## src/rtl/cpu_types.sv

```systemverilog
// Shared pipeline types: control bundle, load funct3 codes and extension helpers.
package cpu_types;

  typedef struct packed {
    logic regwrite;
    logic memread;
    logic memwrite;
    logic memtoreg;
  } ctrl_t;

  localparam logic [2:0] LB  = 3'b000;
  localparam logic [2:0] LH  = 3'b001;
  localparam logic [2:0] LW  = 3'b010;
  localparam logic [2:0] LBU = 3'b100;
  localparam logic [2:0] LHU = 3'b101;

  function automatic logic [31:0] sext8(input logic [7:0] b);
    return {{24{b[7]}}, b};
  endfunction

  function automatic logic [31:0] sext16(input logic [15:0] h);
    return {{16{h[15]}}, h};
  endfunction

endpackage

```

## src/rtl/load_formatter.sv

```systemverilog
// Combinational load-data formatter: lane select, sign/zero extension and alignment fault.
module load_formatter
  import cpu_types::*;
(
  input  logic [2:0]  funct3_i,
  input  logic [1:0]  off_i,
  input  logic [31:0] word_i,
  output logic [31:0] data_o,
  output logic        fault_o
);

  logic [7:0]  byte_s;
  logic [15:0] half_s;

  assign byte_s = word_i[{off_i, 3'b000} +: 8];
  assign half_s = off_i[1] ? word_i[31:16] : word_i[15:0];

  // Width/sign decode; undefined load codes fault and return zero.
  always_comb begin
    data_o  = 32'd0;
    fault_o = 1'b0;
    case (funct3_i)
      LB:  data_o = sext8(byte_s);
      LBU: data_o = {24'd0, byte_s};
      LH: begin
        data_o  = sext16(half_s);
        fault_o = off_i[0];
      end
      LHU: begin
        data_o  = {16'd0, half_s};
        fault_o = off_i[0];
      end
      LW: begin
        data_o  = word_i;
        fault_o = (off_i != 2'd0);
      end
      default: begin
        data_o  = 32'd0;
        fault_o = 1'b1;
      end
    endcase
  end

endmodule

```

## src/rtl/mem_wb_stage.sv

```systemverilog
// MEM/WB pipeline register with load formatting, register-file write port and retire counter.
module mem_wb_stage
  import cpu_types::*;
#(
  parameter int RETIRE_CNT_W = 32
) (
  input  logic                    clk,
  input  logic                    rst,
  input  ctrl_t                   mem_ctrl_in,
  input  logic                    mem_valid_in,
  input  logic [31:0]             mem_alu_in,
  input  logic [31:0]             mem_rdata_in,
  input  logic [4:0]              mem_rd_in,
  input  logic [2:0]              mem_funct3_in,
  input  logic                    stall,
  input  logic                    flush,
  output logic                    wb_we,
  output logic [4:0]              wb_rd,
  output logic [31:0]             wb_wdata,
  output logic                    wb_load_fault,
  output logic [RETIRE_CNT_W-1:0] retire_count
);

  logic                    valid_q, valid_d;
  logic                    regwrite_q, regwrite_d;
  logic                    memread_q, memread_d;
  logic                    memtoreg_q, memtoreg_d;
  logic [31:0]             alu_q, alu_d;
  logic [31:0]             rdata_q, rdata_d;
  logic [4:0]              rd_q, rd_d;
  logic [2:0]              funct3_q, funct3_d;
  logic [RETIRE_CNT_W-1:0] cnt_q, cnt_d;

  logic [31:0] fmt_data_s;
  logic        fmt_fault_s;
  logic        retire_s;
  logic        unused_ctrl_s;

  // Stores are handled upstream; memwrite is not needed in WB.
  assign unused_ctrl_s = mem_ctrl_in.memwrite;

  load_formatter u_fmt (
    .funct3_i (funct3_q),
    .off_i    (alu_q[1:0]),
    .word_i   (rdata_q),
    .data_o   (fmt_data_s),
    .fault_o  (fmt_fault_s)
  );

  assign wb_load_fault = valid_q & memread_q & fmt_fault_s;
  assign wb_wdata      = wb_load_fault ? 32'd0 : (memtoreg_q ? fmt_data_s : alu_q);
  assign wb_rd         = rd_q;
  assign wb_we         = valid_q & regwrite_q & (rd_q != 5'd0) & ~wb_load_fault;
  assign retire_s      = valid_q & ~wb_load_fault & ~stall;
  assign retire_count  = cnt_q;

  // Pipeline-register next state: flush kills the slot, stall holds, otherwise capture.
  always_comb begin
    valid_d    = valid_q;
    regwrite_d = regwrite_q;
    memread_d  = memread_q;
    memtoreg_d = memtoreg_q;
    alu_d      = alu_q;
    rdata_d    = rdata_q;
    rd_d       = rd_q;
    funct3_d   = funct3_q;
    if (flush) begin
      valid_d = 1'b0;
    end else if (!stall) begin
      valid_d    = mem_valid_in;
      regwrite_d = mem_ctrl_in.regwrite;
      memread_d  = mem_ctrl_in.memread;
      memtoreg_d = mem_ctrl_in.memtoreg;
      alu_d      = mem_alu_in;
      rdata_d    = mem_rdata_in;
      rd_d       = mem_rd_in;
      funct3_d   = mem_funct3_in;
    end else begin
      valid_d = valid_q;
    end
  end

  // Retire counter next state; a stalled entry is counted only when it finally leaves.
  always_comb begin
    if (retire_s) begin
      cnt_d = cnt_q + RETIRE_CNT_W'(1);
    end else begin
      cnt_d = cnt_q;
    end
  end

  // State registers with synchronous reset overriding flush and stall.
  always_ff @(posedge clk) begin
    if (rst) begin
      valid_q    <= 1'b0;
      regwrite_q <= 1'b0;
      memread_q  <= 1'b0;
      memtoreg_q <= 1'b0;
      alu_q      <= 32'd0;
      rdata_q    <= 32'd0;
      rd_q       <= 5'd0;
      funct3_q   <= 3'd0;
      cnt_q      <= '0;
    end else begin
      valid_q    <= valid_d;
      regwrite_q <= regwrite_d;
      memread_q  <= memread_d;
      memtoreg_q <= memtoreg_d;
      alu_q      <= alu_d;
      rdata_q    <= rdata_d;
      rd_q       <= rd_d;
      funct3_q   <= funct3_d;
      cnt_q      <= cnt_d;
    end
  end

endmodule

```

## config.mk

```make
export PLATFORM = ihp-sg13g2
export DESIGN_NAME = mem_wb_stage
export DESIGN_NICKNAME = d
export VERILOG_FILES = /design/src/rtl/cpu_types.sv /design/src/rtl/load_formatter.sv /design/src/rtl/mem_wb_stage.sv
export SDC_FILE = /design/constraint.sdc
export NUM_CORES = 1
export LEC_CHECK = 0
export BUFFER_PORTS_ARGS = -buffer_cell sg13g2_buf_1
export CORE_MARGIN = 20
export CORE_UTILIZATION = 55
export DETAILED_ROUTE_END_ITERATION = 7
export PLACE_DENSITY_LB_ADDON = 0.2
export SYNTH_ARGS = -nofsm -noshare
export SYNTH_HDL_FRONTEND = slang
export SYNTH_SLANG_ARGS = --single-unit
```

## constraint.sdc

```tcl
create_clock -name clk -period 2.3 [get_ports clk]
set_input_delay 0.46 -clock clk [delete_from_list [all_inputs] [get_ports clk]]
set_output_delay 0.46 -clock clk [all_outputs]
set_load 0.03 [all_outputs]
```

## ihp-sg13g2_excerpts/config.mk

```make
# Excerpt of ihp-sg13g2/config.mk
# A value set with ?= is a default, which the design's own settings replace.
export DONT_USE_CELLS += \
sg13g2_lgcp_1 \
sg13g2_sighold \
sg13g2_slgcp_1 \
sg13g2_dfrbp_2
export MIN_ROUTING_LAYER    ?= Metal2
export MAX_ROUTING_LAYER    ?= Metal5
```

## ihp-sg13g2_excerpts/tech.lef

```lef
# Excerpt of ihp-sg13g2/lef/sg13g2_tech.lef
LAYER Metal1
  TYPE ROUTING ;
  DIRECTION HORIZONTAL ;
  PITCH 0.42 ;
  WIDTH 0.16 ;
END Metal1
LAYER Metal2
  TYPE ROUTING ;
  DIRECTION VERTICAL ;
  PITCH 0.48 ;
  WIDTH 0.20 ;
END Metal2
LAYER Metal3
  TYPE ROUTING ;
  DIRECTION HORIZONTAL ;
  PITCH 0.42 ;
  WIDTH 0.20 ;
END Metal3
LAYER Metal4
  TYPE ROUTING ;
  DIRECTION VERTICAL ;
  PITCH 0.48 ;
  WIDTH 0.20 ;
END Metal4
LAYER Metal5
  TYPE ROUTING ;
  DIRECTION HORIZONTAL ;
  PITCH 0.42 ;
  WIDTH 0.20 ;
END Metal5
# Excerpt of ihp-sg13g2/lef/sg13g2_stdcell.lef
SITE CoreSite
  CLASS CORE ;
  SIZE 0.48 BY 3.78 ;
END CoreSite
```

## ihp-sg13g2_excerpts/setRC.tcl

```tcl
# Excerpt of ihp-sg13g2/setRC.tcl
# kohm/um and pF/um, for estimates until the routed wires are extracted.
set_layer_rc -layer Metal2 -resistance 2.53519E-03 -capacitance 1.69121E-04
set_layer_rc -layer Metal3 -resistance 1.54329E-03 -capacitance 1.82832E-04
set_layer_rc -layer Metal4 -resistance 6.31424E-04 -capacitance 1.66454E-04
set_layer_rc -layer Metal5 -resistance 6.84051E-04 -capacitance 8.57431E-05
set_wire_rc -signal -resistance 2.07259E-03 -capacitance 1.73072E-04
set_wire_rc -clock -resistance 2.48603E-03 -capacitance 1.44812E-04
```

## ihp-sg13g2_excerpts/cells.lib

```liberty
/* An excerpt, not the whole library; the values are those that the flow read. Cells: for some kinds
   of gate, the type with the most instances after synthesis of run 1. Some cells of the worst setup
   path after synthesis of run 1 are included. Delay tables are given for some arcs of that path,
   cut to the rows and columns near its slews and loads. Other cells, attributes and tables are
   omitted. */
/* ihp-sg13g2/lib/sg13g2_stdcell_typ_1p20V_25C.lib */
library (sg13g2_stdcell_typ_1p20V_25C) {
  delay_model : table_lookup;
  capacitive_load_unit (1,pf);
  leakage_power_unit : "1pW";
  time_unit : "1ns";
  voltage_unit : "1V";
  input_threshold_pct_fall : 50;
  input_threshold_pct_rise : 50;
  nom_temperature : 25;
  nom_voltage : 1.2;
  output_threshold_pct_fall : 50;
  output_threshold_pct_rise : 50;
  slew_lower_threshold_pct_fall : 20;
  slew_lower_threshold_pct_rise : 20;
  slew_upper_threshold_pct_fall : 80;
  slew_upper_threshold_pct_rise : 80;
  operating_conditions (sg13g2_stdcell_typ_1p20V_25C) {
    process : 1;
    temperature : 25;
    voltage : 1.2;
  }
  lu_table_template (TIMING_DELAY_7x7ds1) {
    variable_1 : input_net_transition;
    variable_2 : total_output_net_capacitance;
  }
  cell (sg13g2_a21oi_1) {
    area : 9.072;
    cell_leakage_power : 114.477;
    pin (Y) {
      direction : "output";
      function : "!((A1*A2)+B1)";
      timing () {
        related_pin : "A1";
        timing_sense : negative_unate;
        timing_type : combinational;
        cell_rise (TIMING_DELAY_7x7ds1) {
          index_1 ("0.0966, 0.174, 0.3294");
          index_2 ("0.0234, 0.039, 0.0648");
          values ( \
            "0.211162, 0.301619, 0.450773", \
            "0.238452, 0.33006, 0.479457", \
            "0.286579, 0.384197, 0.536899" \
          );
        }
      }
    }
    pin (A1) {
      direction : "input";
      capacitance : 0.00301392;
      rise_capacitance : 0.00298592;
      fall_capacitance : 0.00304192;
    }
    pin (A2) {
      direction : "input";
      capacitance : 0.00304949;
      rise_capacitance : 0.00309582;
      fall_capacitance : 0.00300316;
    }
    pin (B1) {
      direction : "input";
      capacitance : 0.00287829;
      rise_capacitance : 0.0029488;
      fall_capacitance : 0.00280779;
    }
  }
  cell (sg13g2_and2_1) {
    area : 9.072;
    pin (X) {
      direction : "output";
      function : "(A*B)";
      timing () {
        related_pin : "B";
        timing_sense : positive_unate;
        timing_type : combinational;
        cell_rise (TIMING_DELAY_7x7ds1) {
          index_1 ("0.0966, 0.174");
          index_2 ("0.001, 0.0234, 0.039");
          values ( \
            "0.101782, 0.171414, 0.21506", \
            "0.12286, 0.19369, 0.237393" \
          );
        }
      }
    }
    pin (A) {
      direction : "input";
      capacitance : 0.00254256;
      rise_capacitance : 0.00254437;
      fall_capacitance : 0.00254074;
    }
    pin (B) {
      direction : "input";
      capacitance : 0.00253612;
      rise_capacitance : 0.0025895;
      fall_capacitance : 0.00248274;
    }
  }
  cell (sg13g2_buf_1) {
    area : 7.2576;
    pin (X) {
      direction : "output";
      function : "A";
      timing () {
        related_pin : "A";
        timing_sense : positive_unate;
        timing_type : combinational;
        cell_rise (TIMING_DELAY_7x7ds1) {
          index_1 ("0.0186, 0.0966");
          index_2 ("0.001, 0.0234, 0.039, 0.0648");
          values ( \
            "0.0497009, 0.115315, 0.158891, 0.230819", \
            "0.0829743, 0.149228, 0.192875, 0.26469" \
          );
        }
      }
    }
    pin (A) {
      direction : "input";
      capacitance : 0.00226339;
      rise_capacitance : 0.00229273;
      fall_capacitance : 0.00223405;
    }
  }
  cell (sg13g2_dfrbpq_1) {
    area : 48.9888;
    cell_leakage_power : 510.516;
    pin (Q) {
      direction : "output";
      function : "IQ";
      timing () {
        related_pin : "CLK";
        timing_sense : non_unate;
        timing_type : rising_edge;
        cell_fall (TIMING_DELAY_7x7ds1) {
          index_1 ("0.0186, 0.0966");
          index_2 ("0.001, 0.0234");
          values ( \
            "0.154285, 0.209118", \
            "0.191894, 0.246853" \
          );
        }
      }
    }
    pin (CLK) {
      direction : "input";
      capacitance : 0.00276968;
      rise_capacitance : 0.00296935;
      fall_capacitance : 0.00253673;
    }
    pin (D) {
      direction : "input";
      capacitance : 0.00141962;
      rise_capacitance : 0.00140953;
      fall_capacitance : 0.00142972;
    }
    pin (RESET_B) {
      direction : "input";
      capacitance : 0.00508666;
      rise_capacitance : 0.00509659;
      fall_capacitance : 0.00507838;
    }
    ff (IQ,IQN) {
      clear : "RESET_B'";
      clocked_on : "CLK";
      next_state : "D";
    }
  }
  cell (sg13g2_nand2_1) {
    area : 7.2576;
    cell_leakage_power : 81.2456;
    pin (Y) {
      direction : "output";
      function : "!(A*B)";
    }
    pin (A) {
      direction : "input";
      capacitance : 0.00288593;
      rise_capacitance : 0.00292764;
      fall_capacitance : 0.00284422;
    }
    pin (B) {
      direction : "input";
      capacitance : 0.00297812;
      rise_capacitance : 0.00309603;
      fall_capacitance : 0.0028602;
    }
  }
  cell (sg13g2_nor2_1) {
    area : 7.2576;
    pin (Y) {
      direction : "output";
      function : "!(A+B)";
      timing () {
        related_pin : "B";
        timing_sense : negative_unate;
        timing_type : combinational;
        cell_rise (TIMING_DELAY_7x7ds1) {
          index_1 ("0.0186, 0.0966, 0.174");
          index_2 ("0.001, 0.0234");
          values ( \
            "0.0354437, 0.167884", \
            "0.0583183, 0.203188", \
            "0.0706742, 0.236449" \
          );
        }
      }
    }
    pin (A) {
      direction : "input";
      capacitance : 0.00304068;
      rise_capacitance : 0.00301218;
      fall_capacitance : 0.00306918;
    }
    pin (B) {
      direction : "input";
      capacitance : 0.00291906;
      rise_capacitance : 0.00299277;
      fall_capacitance : 0.00284534;
    }
  }
}
```

Yosys cells after proc, flatten, opt, wreduce, memory -nomap -nowiden
Index checks and enable logic that the tools add are counted.
Widths: inputs -> output; s select.
{"block": "totals", "register_bits": 108, "word_cells": 37, "output_inout_bits": 71, "input_bits": 81}
{"block": "op_classes", "eq_ne": 4, "shift": 1, "reduce_logical": 7, "n_addsub": 1, "bitwise_logic": 10, "mux": 5}
{"operator": "$pmux 32 s5", "count": 1}
{"operator": "$mux 32", "count": 2}
{"operator": "$add 32x1->32 const B", "count": 1}
{"operator": "$shiftx 32x6->8", "count": 1}
{"operator": "$mux 16", "count": 1}
{"operator": "$and 1x1->1", "count": 7}
{"operator": "$eq 3x3->1 const B", "count": 2}
{"operator": "$reduce_or 2->1", "count": 3}
{"operator": "$reduce_bool 5->1", "count": 1}
{"operator": "$eq 3x1->1 const B", "count": 1}
{"operator": "$eq 3x2->1 const B", "count": 1}
{"operator": "$logic_not 3->1", "count": 1}
{"operator": "$not 1->1", "count": 3}
{"operator": "$pmux 1 s3", "count": 1}
{"operator": "$reduce_and 2->1", "count": 1}
{"operator": "$reduce_bool 2->1", "count": 1}

Depth between registers and ports, before layout
Gate-level depths: netlist of run 1.
{"block": "logic_depth", "word_depth": 7, "ltp_mapped": 8, "depth_no_buf": 5}

Cells and area by module
A second synthesis of run 1 with hierarchy kept.
{"block": "unflattened", "cells_unflattened": 767, "area_unflattened_um2": 11275.8}
{"module": "mem_wb_stage", "instances": 1, "seq_area_each_um2": 5290.8, "area_each_um2": 10069.9, "cells_per_inst": 645}
{"module": "load_formatter", "instances": 1, "seq_area_each_um2": 0.0, "area_each_um2": 1205.9, "cells_per_inst": 122}

Worst setup path before layout of run 1
OpenSTA, ideal clock, no wires.
{"block": "synth_timing", "kind": "register to output", "start": "register funct3_q[0]", "end": "output port wb_wdata[7]", "path_slack_ns": 0.668, "arrival_ns": 1.172, "path_stages_with_launch": 9, "path_buffers": 3, "required_ns": 1.840, "cell_sequence": "dfrbpq_1 > buf_1 > nor2_1 > and2_1 > buf_1 > or2_1 > buf_1 > a221oi_1 > a21oi_1"}
{"block": "synth_via", "elab_chain_cells": 5, "word_cells_on_any_way": 12, "classes_between": "eq/ne: 4; mux: 4; bitwise: 1; reduce/logical: 3"}
{"item": "start: declaration", "line_no": "mem_wb_stage.sv:31", "text": "logic [2:0] funct3_q, funct3_d;"}
{"item": "start signal: assignment", "line_no": "mem_wb_stage.sv:112", "text": "funct3_q <= funct3_d;"}
{"item": "$eq 3x3->1 (tied with other cells)", "line_no": "load_formatter.sv:22", "text": "case (funct3_i)"}
{"item": "$reduce_or 2->1 (no source line)"}
{"item": "$pmux 1 s3", "line_no": "load_formatter.sv:22"}
{"item": "$and 1x1->1", "line_no": "mem_wb_stage.sv:50", "text": "assign wb_load_fault = valid_q & memread_q & fmt_fault_s;"}
{"item": "$mux 32 (*)", "line_no": "mem_wb_stage.sv:51", "text": "assign wb_wdata = wb_load_fault ? 32'd0 : (memtoreg_q ? fmt_data_s : alu_q);"}
{"item": "end: declaration", "line_no": "mem_wb_stage.sv:19", "text": "output logic [31:0] wb_wdata,"}
Every way passes the cells marked *; elsewhere a longest branch is shown, timed or not.

Worst setup path in the final report of run 1
{"block": "layout_timing", "start": "register alu_q[0]", "end": "output port wb_wdata[22]"}
{"block": "layout_via", "elab_chain_cells": 4, "word_cells_on_any_way": 7, "classes_between": "shift: 1; mux: 4; bitwise: 1; reduce/logical: 1"}
{"item": "start: declaration", "line_no": "mem_wb_stage.sv:28", "text": "logic [31:0] alu_q, alu_d;"}
{"item": "start signal: assignment", "line_no": "mem_wb_stage.sv:109", "text": "alu_q <= alu_d;"}
{"item": "$shiftx 32x6->8 / $reduce_bool 2->1 (equally long branches)", "line_no": "load_formatter.sv:15, load_formatter.sv:35"}
{"item": "$pmux 32 s5 / $pmux 1 s3 (equally long branches)", "line_no": "load_formatter.sv:22"}
{"item": "$mux 32 / $and 1x1->1 (equally long branches)", "line_no": "mem_wb_stage.sv:51, mem_wb_stage.sv:50"}
{"item": "$mux 32 (*)", "line_no": "mem_wb_stage.sv:51"}
Marked as above.

The excerpt's cells in the synthesized netlist of run 1
{"cell": "nand2_1", "count": 177, "area_um2": 1284.6}
{"cell": "a21oi_1", "count": 117, "area_um2": 1061.4}
{"cell": "dfrbpq_1", "count": 108, "area_um2": 5290.8}
{"cell": "buf_1", "count": 57, "area_um2": 413.7}
{"cell": "nor2_1", "count": 40, "area_um2": 290.3}
{"cell": "and2_1", "count": 1, "area_um2": 9.1}
{"cell": "types not in the excerpt (28)", "count": 195, "area_um2": 2144.1}
{"cell": "total", "count": 695, "area_um2": 10493.9}

Worst setup path after synthesis of run 1, arc by arc
OpenSTA, ideal clock, no wires.
{"block": "synth_launch", "kind": "register to output", "launch_clk_at_ns": 0.0000}
{"cell": "dfrbpq_1", "arc": "CLK to Q", "edges": "rise to fall", "input_transition_ns": 0.0000, "fanout": 1, "load_pF": 0.0022, "arc_delay_ns": 0.1483, "t_out_ns": 0.1483}
{"cell": "buf_1", "arc": "A to X", "edges": "fall to fall", "input_transition_ns": 0.0180, "fanout": 8, "load_pF": 0.0214, "arc_delay_ns": 0.1028, "t_out_ns": 0.2512}
{"cell": "nor2_1", "arc": "B to Y", "edges": "fall to rise", "input_transition_ns": 0.0741, "fanout": 3, "load_pF": 0.0087, "arc_delay_ns": 0.1004, "t_out_ns": 0.3516}
{"cell": "and2_1", "arc": "B to X", "edges": "rise to rise", "input_transition_ns": 0.0977, "fanout": 1, "load_pF": 0.0023, "arc_delay_ns": 0.1061, "t_out_ns": 0.4577}
{"cell": "buf_1", "arc": "A to X", "edges": "rise to rise", "input_transition_ns": 0.0264, "fanout": 8, "load_pF": 0.0233, "arc_delay_ns": 0.1185, "t_out_ns": 0.5762}
{"cell": "or2_1", "arc": "A to X", "edges": "rise to rise", "input_transition_ns": 0.1034, "fanout": 1, "load_pF": 0.0023, "arc_delay_ns": 0.0995, "t_out_ns": 0.6757}
{"cell": "buf_1", "arc": "A to X", "edges": "rise to rise", "input_transition_ns": 0.0235, "fanout": 9, "load_pF": 0.0282, "arc_delay_ns": 0.1309, "t_out_ns": 0.8066}
{"cell": "a221oi_1", "arc": "A2 to Y", "edges": "rise to fall", "input_transition_ns": 0.1231, "fanout": 1, "load_pF": 0.0030, "arc_delay_ns": 0.1063, "t_out_ns": 0.9129}
{"cell": "a21oi_1", "arc": "A1 to Y", "edges": "fall to rise", "input_transition_ns": 0.1226, "fanout": 1, "load_pF": 0.0300, "arc_delay_ns": 0.2588, "t_out_ns": 1.1717}
{"block": "synth_capture", "arrival_ns": 1.1717, "required_ns": 1.8400, "path_slack_ns": 0.6683}

==> run summary, run 1 <==
DRT iter0 DRCs: 266
slew at the pin with the worst max-slew slack: 0.403 ns
wire length per cell: 24.8 um
maximum VDD drop: 9.98 mV
I/O Buffers: 150
Core ar.: 0.0182 mm^2
Clock Root Buffer: buf_4
max-fanout violation count: 1
largest net degree at the start of global routing: 17
CP peak stage delay: 0.26 ns
Sum Neg Setup Slack: 0 ns
relative slew slack: 83.9%
Die X: 178 um
worst setup path endpoint: wb_wdata[22]
failing checks: fanout limit
IO Count: 152
total grt overflow: 0
most frequent cells in the layout: buf_1 (215), nand2_1 (177), a21oi_1 (116)
initial core utilization: 57.6%
vias in the first global route: 5521
H-tree levels: 4
Slew Limit Fails: 0
Fmax: 460 MHz
crit path max fanout: 8
Reg power frac: 67.1%
Synth warnings: 1
Hold Worst Slack: 0.270 ns
synth unique cells: 34
final period utilization: 94.5%
Int Power: 3.24 mW
Post-Route WL: 24500 um
Layout area overhead: 22.7%
most common cell after layout, fill and taps aside: buf_1
vias: 5474
initial antenna violation count: 0
synthesized cell area: 0.0105 mm^2
Crit-path slowest cell: or4_1
CTS Sinks: 108
PnR worst setup slack: 0.126 ns
outcome: finished, violations left
CTS Hold Bufs: 0
DR pass1 iterations: 4
antenna-violating nets left: 0
Synth Register Bits: 108
CTS tree: done
HPWL after DPL: 20400 um
Max-Cap Viols: 0
Avg Inst Size Synth: 15.1 um^2
PD cells: 306 mW/mm^2
crit start category: flop
clock skew: 0.00784 ns
RSZ-0062 raised after global routing: false
nets: 1067
Gate power share: 8.0%
dpl ws: 0.330 ns
Non-Filler Instances: 988
min cycle time layout: 2.17 ns
Die H: 178 um
Critical Path Start: alu_q[0]
n_taps: 0
first-pass GRT wire length: 37500 um
clk buf depth: 2
r2r startpoint: retire_count[10]
R2R Setup Slk: 0.46 ns
HP Class: primary input to flop
setup violators final: 0
ys flop type: dfrbpq_1
buffers inserted during post-CTS setup optimization: 0
Total Die Area: 0.0317 mm^2
Critical R2R Capture: retire_count[26]
Switch Pwr: 0.695 mW
reg2reg path depth: 5
Crit. End Element: primary output
fraction of layout cells with a size suffix above 1: 3.24%
std cell rows: 35
Clock power frac: 25.0%
cts bufs inserted: 17
global placement routability congestion: 0.575
Vias per Instance: 5.54
DRC: 0
ANT cells: 0
CP dominant cell by count: buf_1
Seq/Total Area, Yosys: 50.4%
latest clock arrival within the worst-skew pair: 0.34 ns
Post-Syn Instances: 695
worst setup path class: flop to primary output
cells along the critical path: or4_1 -> and3_2 -> nand2_1 -> buf_1 -> buf_2 -> o21ai_1 -> a21oi_1 -> buf_1
crit path DAT: 1.71 ns
Clock Pin Slew Worst Setup and Hold Paths: 0.04 ns
Global Route Usage Sum: 10.5%
final hold violations: 0
Post-CTS Resized: 3
fillcell total: 921
Worst EP required: 1.84 ns
Pleak: 380 nW
Cells after DPL: 967
Switching Fraction: 17.6%
area by class of cell:
cell class	count	area (um^2)	share of cell area, %
Clock buffer	17	392	3.04
Clock inverter	4	21.8	0.169
Inverter	15	81.6	0.634
Multi-Input combinational cell	511	4660	36.2
Sequential cell	108	5290	41.1
Tie cell	108	784	6.09
Timing Repair Buffer	225	1650	12.8
sequential cells by signal (all words and copies together), names as in the netlist:
signal        cells
wb_rd             5
retire_count     32
funct3_q          3
alu_q            32
memread_q         1
valid_q           1
rdata_q          32
regwrite_q        1
memtoreg_q        1
stage by stage:
step	utilization, %	area (um^2)	power (mW)
floorplan	-	11300	2.85
global placement	68.3	12400	2.96
detailed placement	68.3	12400	2.98
CTS	70.6	12900	3.95
global route	70.7	12900	4.06
finish	70.7	12900	3.94
worst max-delay path: cells and delay by family, from the launching register on:
kind | cells | cell delay [ns]
AND/OR/NAND/NOR | 3 | 0.49
buffers and inverters | 3 | 0.47
flip-flops | 1 | 0.25
AO/OA/AOI/OAI | 2 | 0.17
power groups by stage:
stage | Clock (mW) | Combinational, mW | Sequential, mW
finish | 0.983 | 0.315 | 2.64
global route | 1.07 | 0.347 | 2.64
CTS | 0.998 | 0.309 | 2.64
detailed placement | 0 | 0.307 | 2.67
global placement | 0 | 0.298 | 2.67
floorplan | 0 | 0.199 | 2.66
cells by family after synthesis:
logic type / after synthesis / share of synthesized area [%]
AOI/OAI and AO/OA: 177 / 15.7
xor gates and xnor gates: 19 / 2.63
buffers and inverters: 75 / 5.17
DFF: 108 / 50.4
muxes: 11 / 2.28
other: 1 / 0.0692
and+or+nand+nor: 304 / 23.8
metal layers:
layer	vias to the layer above	global-route usage (%)	wire length, um
Metal5	-	0	0
Metal4	0	0.158	861
Metal3	151	15.8	10600
Metal2	2417	27.2	13000
Metal1	2906	-	-
how the worst min path moves through the flow:
stage,start,end,slack (ns),cells past startpoint
6_report,flush,valid_q,0.27,2
5_1_grt,mem_rd_in[0],wb_rd[0],0.24,3
4_1_cts,flush,valid_q,0.26,2
3_5_place_dp,alu_q[12],alu_q[12],0.30,2
3_3_place_gp,regwrite_q,regwrite_q,0.29,2
2_1_floorplan,rdata_q[0],rdata_q[0],0.28,2
cells in the mapped netlist (12+ instances only):
library cell  instances  area share (%)
o21ai_1              42             3.6
nor2b_1              14             1.2
a21oi_1             117              10
inv_1                15            0.78
nand3_1              16             1.4
nand2_1             177              12
buf_1                57             3.9
xnor2_1              12             1.7
a22oi_1              15             1.6
nor2_1               40             2.8
dfrbpq_1            108              50
Note: power is estimated with default switching activity, not from simulation.
==> run 2, diff against run 1 <==
--- a/config.mk
+++ b/config.mk
@@ -5,6 +5,7 @@
 export SDC_FILE = /design/constraint.sdc
 export NUM_CORES = 1
 export LEC_CHECK = 0
+export ABC_AREA = 1
 export BUFFER_PORTS_ARGS = -buffer_cell sg13g2_buf_1
 export CORE_MARGIN = 20
 export CORE_UTILIZATION = 55
==> run 2 against run 1 <==
Compared with the run above: the flow still finishes with violations (fanout limit); routed wire length shrank 5.2%; synthesized cell count shrank 1.2%; cell count shrank 0.61%; register-to-register slack lost 0.03 ns; sequential power is essentially flat.
==> run summary, run 2 <==
outcome: finished, violations left
failing checks: fanout limit
Slew Limit Fails: 0
Worst EP required: 1.84 ns
buffers inserted during post-CTS setup optimization: 0
largest net degree at the start of global routing: 17
Die H: 176 um
CTS Hold Bufs: 0
complex-gate fraction of the synthesized area: 21.4%
IO Count: 152
crit start category: flop
Core ar.: 0.0179 mm^2
Seq/Total Area, Yosys: 52.0%
largest family of logic cells by synthesized area: compound AO/OA/AOI/OAI gates
min cycle time layout: 2.19 ns
final period utilization: 95.4%
DR WL Metal4: 719 um
first-pass GRT wire length: 35900 um
HP Class: primary input to flop
std cell rows: 35
slew at the pin with the worst max-slew slack: 0.305 ns
global placement routability congestion: 0.562
xor/xnor share of the synthesized area: 0.714%
Layout area overhead: 23.8%
Post-Route WL: 23200 um
Post-CTS Resized: 1
Total Die Area: 0.0310 mm^2
Metal2 wire length: 12300 um
WL Metal3: 10200 um
total power: 4.06 mW
total grt overflow: 0
latest clock arrival within the worst-skew pair: 0.34 ns
CTS Sinks: 108
Sum Neg Setup Slack: 0 ns
Synth Register Bits: 108
Global Route Usage Sum: 10.1%
most common cell after layout, fill and taps aside: buf_1
DR top layer: Metal5
DR pass1 iterations: 4
synthesized cell area: 0.0102 mm^2
wire length per cell: 23.6 um
post-synthesis simple-gate area fraction: 15.9%
Switch Pwr: 0.765 mW
Max-Cap Viols: 0
crit path max fanout: 7
Crit. End Element: primary output
multiplexer area fraction after synthesis: 0.357%
PD cells: 322 mW/mm^2
Clock Pin Slew Worst Setup and Hold Paths: 0.04 ns
ys flop type: dfrbpq_1
ANT cells: 0
Gate power share: 10.1%
Clock Root Buffer: buf_4
HPWL after DPL: 19300 um
max-fanout violation count: 1
Yosys top cell area share: 52.0%
synth unique cells: 32
most common cell in the synthesized netlist: a21oi_1
n_taps: 0
RSZ-0062 raised after global routing: false
relative slew slack: 87.8%
CTS tree: done
Vias per Instance: 5.56
DRT iter0 DRCs: 362
synth cell count leaders: a21oi_1 (111), dfrbpq_1 (108), inv_1 (107)
vias in the first global route: 5425
cts bufs inserted: 17
Fmax: 456 MHz
worst setup path class: flop to primary output
initial antenna violation count: 0
Clock power frac: 24.1%
Switching Fraction: 18.8%
vias: 5459
Post-Syn Instances: 687
I/O Buffers: 150
final hold violations: 0
maximum VDD drop: 6.16 mV
initial core utilization: 56.8%
Reg power frac: 65.8%
Synth warnings: 1
H-tree levels: 4
DRC: 0
Pleak: 379 nW
clock skew: 0.00443 ns
Int Power: 3.29 mW
nets: 1061
setup violators final: 0
Die X: 176 um
clk buf depth: 2
fraction of layout cells with a size suffix above 1: 5.50%
Avg Inst Size Synth: 14.8 um^2
antenna-violating nets left: 0
most frequent cells in the layout: buf_1 (200), a21oi_1 (110), inv_1 (109)
Yosys top cell by area: dfrbpq_1
crit path DAT: 1.73 ns
Area contributors post-synth: dfrbpq_1 (52%), a21oi_1 (9.9%), o21ai_1 (7.6%)
## run 2: cell types whose count changed after synthesis, sizes merged, moves of 10 or more
cell,previous run,this run
nand2,177,47
inv,15,109
nor3,8,53
o21ai,42,85
nor2,40,60
a221oi,1,17
buf,60,47
nand3,16,6
## run 2: power groups by stage
stage / registers, mW / logic (mW) / clock network (mW)
finish: 2.67 / 0.408 / 0.978
detailed placement: 2.70 / 0.394 / 0
floorplan: 2.69 / 0.255 / 0
CTS: 2.67 / 0.396 / 0.998
global route: 2.67 / 0.449 / 1.07
global placement: 2.70 / 0.383 / 0
## run 2: path summary, 6_finish.rpt
kind | from | endpoint | slack [ns] | depth (start not counted)
max | alu_q[1] | wb_wdata[19] | 0.11 | 11
min | mem_rd_in[4] | wb_rd[4] | 0.28 | 3
max reg2reg | retire_count[3] | retire_count[28] | 0.43 | 12
min reg2reg | retire_count[31] | retire_count[31] | 0.30 | 1
## run 2: cell families after synthesis
family          after synthesis
other cells                   1
flops                       108
xor+xnor                      5
compound gates              226
mux                           2
buf+inv                     156
simple gates                189
## run 2: layout make-up
class | instances | area [um^2]
fillers | 919 | 5320
flip-flops and latches | 108 | 5290
multi-input cells | 422 | 3920
repair buffers | 214 | 1580
tie cells | 108 | 784
inverters | 109 | 604
clock buffers | 17 | 392
clock inverters | 4 | 21.8
## run 2: routing by layer
metal | up-vias | track usage [%]
Metal3 | 158 | 15.6
Metal1 | 2867 | -
Metal2 | 2429 | 25.8
Metal4 | 5 | 0.176
Metal5 | - | 0
## run 2: metrics by stage
stage	utilization [%]	cell area (um^2)	std cells	hold slack [ns]	worst slack [ns]
CTS	70.1	12500	982	0.268	0.00536
finish	70.3	12600	982	0.281	0.106
global placement	67.8	12100	961	0.270	0.409
detailed placement	67.8	12100	961	0.288	0.360
global route	70.3	12600	982	0.255	0.00507
floorplan	-	10900	794	0.269	0.339
## run 2: worst max-delay path, cell delays in order, from the launching register on
cell and delay, ns:
dfrbpq_1 0.23, inv_2 0.10, a21oi_1 0.11, o21ai_1 0.11, a21oi_2 0.11, a21oi_1 0.09
inv_1 0.05, a21o_2 0.13, buf_1 0.14, a21oi_1 0.06, nor3_1 0.11, buf_2 0.15
==> run 3, diff against run 2 <==
--- a/config.mk
+++ b/config.mk
@@ -6,11 +6,11 @@
 export NUM_CORES = 1
 export LEC_CHECK = 0
 export ABC_AREA = 1
-export BUFFER_PORTS_ARGS = -buffer_cell sg13g2_buf_1
 export CORE_MARGIN = 20
 export CORE_UTILIZATION = 55
 export DETAILED_ROUTE_END_ITERATION = 7
-export PLACE_DENSITY_LB_ADDON = 0.2
+export DONT_BUFFER_PORTS = 1
+export PLACE_DENSITY = 0.8
 export SYNTH_ARGS = -nofsm -noshare
 export SYNTH_HDL_FRONTEND = slang
 export SYNTH_SLANG_ARGS = --single-unit
==> run 3 against run 2 <==
Compared with the run above: the flow still finishes with violations (fanout limit); utilization down 4.7 points; global-route usage is 0.40 points lower; sequential share of layout area rose by 3.0 points; critical path depth is 1 lower; via count fell by 8.8%; combinational power fell by 10%; sequential power about the same; largest power group unchanged; highest routed layer unchanged.
==> run summary, run 3 (synthesis results as in run 2) <==
HP Class: primary input to flop
Worst path top cell family by delay: buffers and inverters
max-fanout violation count: 1
Die X: 176 um
failing checks: fanout limit
n_taps: 0
crit start category: flop
relative slew slack: 80.0%
Multi-input gate area: 0.00392 mm^2
hold path cells: 1
nets: 933
CTS tree: done
sum of buffers and inverters on the critical path: 5
initial antenna violation count: 0
RSZ-0062 raised after global routing: false
Switch Pwr: 0.740 mW
cts bufs inserted: 17
first-pass GRT wire length: 33800 um
clock skew: 0.00502 ns
outcome: finished, violations left
Vias per Instance: 5.83
DRT iter0 DRCs: 318
CTS Sinks: 108
Crit. End Element: primary output
Fmax: 458 MHz
DR top layer: Metal5
Max-Cap Viols: 0
min cycle time layout: 2.18 ns
Layout area overhead: 15.5%
slew at the pin with the worst max-slew slack: 0.501 ns
Die H: 176 um
crit path max fanout: 7
DR pass1 iterations: 4
finished layout cell area: 0.0117 mm^2
reg2reg path depth: 13
Reg power frac: 66.6%
Post-Route WL: 22300 um
FF+latch area: 0.00529 mm^2
maximum VDD drop: 14.9 mV
initial core utilization: 56.8%
vias: 4980
largest net degree at the start of global routing: 32
clk buf depth: 2
Global Route Usage Sum: 9.70%
PnR worst setup slack: 0.115 ns
crit path DAT: 1.72 ns
DRC: 0
min-delay src: rst
Total Die Area: 0.0310 mm^2
Gate power share: 9.1%
Clock power frac: 24.3%
area post-placement: 0.0113 mm^2
Clock Root Buffer: buf_4
Crit-path slowest cell: dfrbpq_1
Worst EP required: 1.84 ns
r2r startpoint: retire_count[3]
antenna-violating nets left: 0
Pleak: 431 nW
R2R Setup Slk: 0.30 ns
IO Count: 152
fillcell total: 930
WL Metal3: 9500 um
fraction of layout cells with a size suffix above 1: 8.43%
DR WL Metal4: 838 um
Int Power: 3.28 mW
latest clock arrival within the worst-skew pair: 0.33 ns
HPWL after DPL: 18400 um
most common cell after layout, fill and taps aside: a21oi_1
final period utilization: 95.0%
std cell rows: 35
wire length per cell: 26.1 um
Switching Fraction: 18.4%
Clock Pin Slew Worst Setup and Hold Paths: 0.04 ns
PD cells: 343 mW/mm^2
Final Core Density: 65.6%
global placement routability congestion: 0.576
H-tree levels: 4
most frequent cells in the layout: a21oi_1 (111), inv_1 (109), tiehi (108)
Slew Limit Fails: 0
Core ar.: 0.0179 mm^2
total grt overflow: 0
dpl ws: 0.300 ns
worst setup path class: flop to primary output
setup violators final: 0
Sum Neg Setup Slack: 0 ns
Metal2 wire length: 12000 um
cells along the critical path: inv_4 -> nor3_2 -> nand2_2 -> a22oi_1 -> nor3_2 -> buf_2 -> buf_1 -> buf_1 -> nor3_1 -> buf_2
ANT cells: 0
final hold violations: 0
CP peak stage delay: 0.24 ns
vias in the first global route: 4953
Critical R2R Capture: retire_count[28]
I/O Buffers: 0
Worst Hold End: retire_count[16]
## run 3: how the worst max path moves through the flow
| stage | startpoint | end | slack, ns | cells past startpoint |
|---|---|---|---|---|
| floorplan | alu_q[1] | wb_wdata[21] | 0.34 | 12 |
| global placement | funct3_q[1] | wb_wdata[4] | 0.32 | 8 |
| detailed placement | alu_q[1] | wb_wdata[22] | 0.30 | 11 |
| CTS | funct3_q[0] | wb_wdata[22] | 0.07 | 9 |
| global route | retire_count[3] | retire_count[26] | 0.006 | 12 |
| finish | funct3_q[1] | wb_wdata[30] | 0.12 | 10 |
## run 3: power groups by stage
| stage | registers [mW] | logic [mW] | clock network [mW] |
|---|---|---|---|
| global placement | 2.70 | 0.348 | 0 |
| CTS | 2.68 | 0.360 | 0.999 |
| finish | 2.68 | 0.367 | 0.977 |
| detailed placement | 2.71 | 0.358 | 0 |
| global route | 2.68 | 0.406 | 1.06 |
| floorplan | 2.69 | 0.255 | 0 |
## run 3: layout make-up
cell class                 instances  area share, %
multi-input combinational        422           33.3
inverter                         109           5.14
clock buffer                      17           3.34
timing repair buffer              86           6.26
sequential                       108           45.1
tie                              108           6.67
clock inverter                     4          0.185
## run 3: what timing repair did
action                     4_1_cts  5_1_grt
pin swaps                        1        0
setup buffers                    1        0
setup endpoints to repair       13       14
hold buffers                     0        0
resized for setup                3        8
## run 3: routing by layer
layer | up-vias | GRT usage [%]
Metal1 | 2607 | -
Metal2 | 2237 | 25.5
Metal3 | 134 | 14.4
Metal4 | 2 | 0.191
Metal5 | - | 0
## run 3: metrics by stage
stage	hold slack, ns	std cells	power, mW
after detailed placement	0.288	832	3.07
after floorplan	0.269	794	2.95
after CTS	0.174	854	4.04
final	0.181	854	4.02
after global routing	0.163	854	4.15
after global placement	0.282	832	3.05
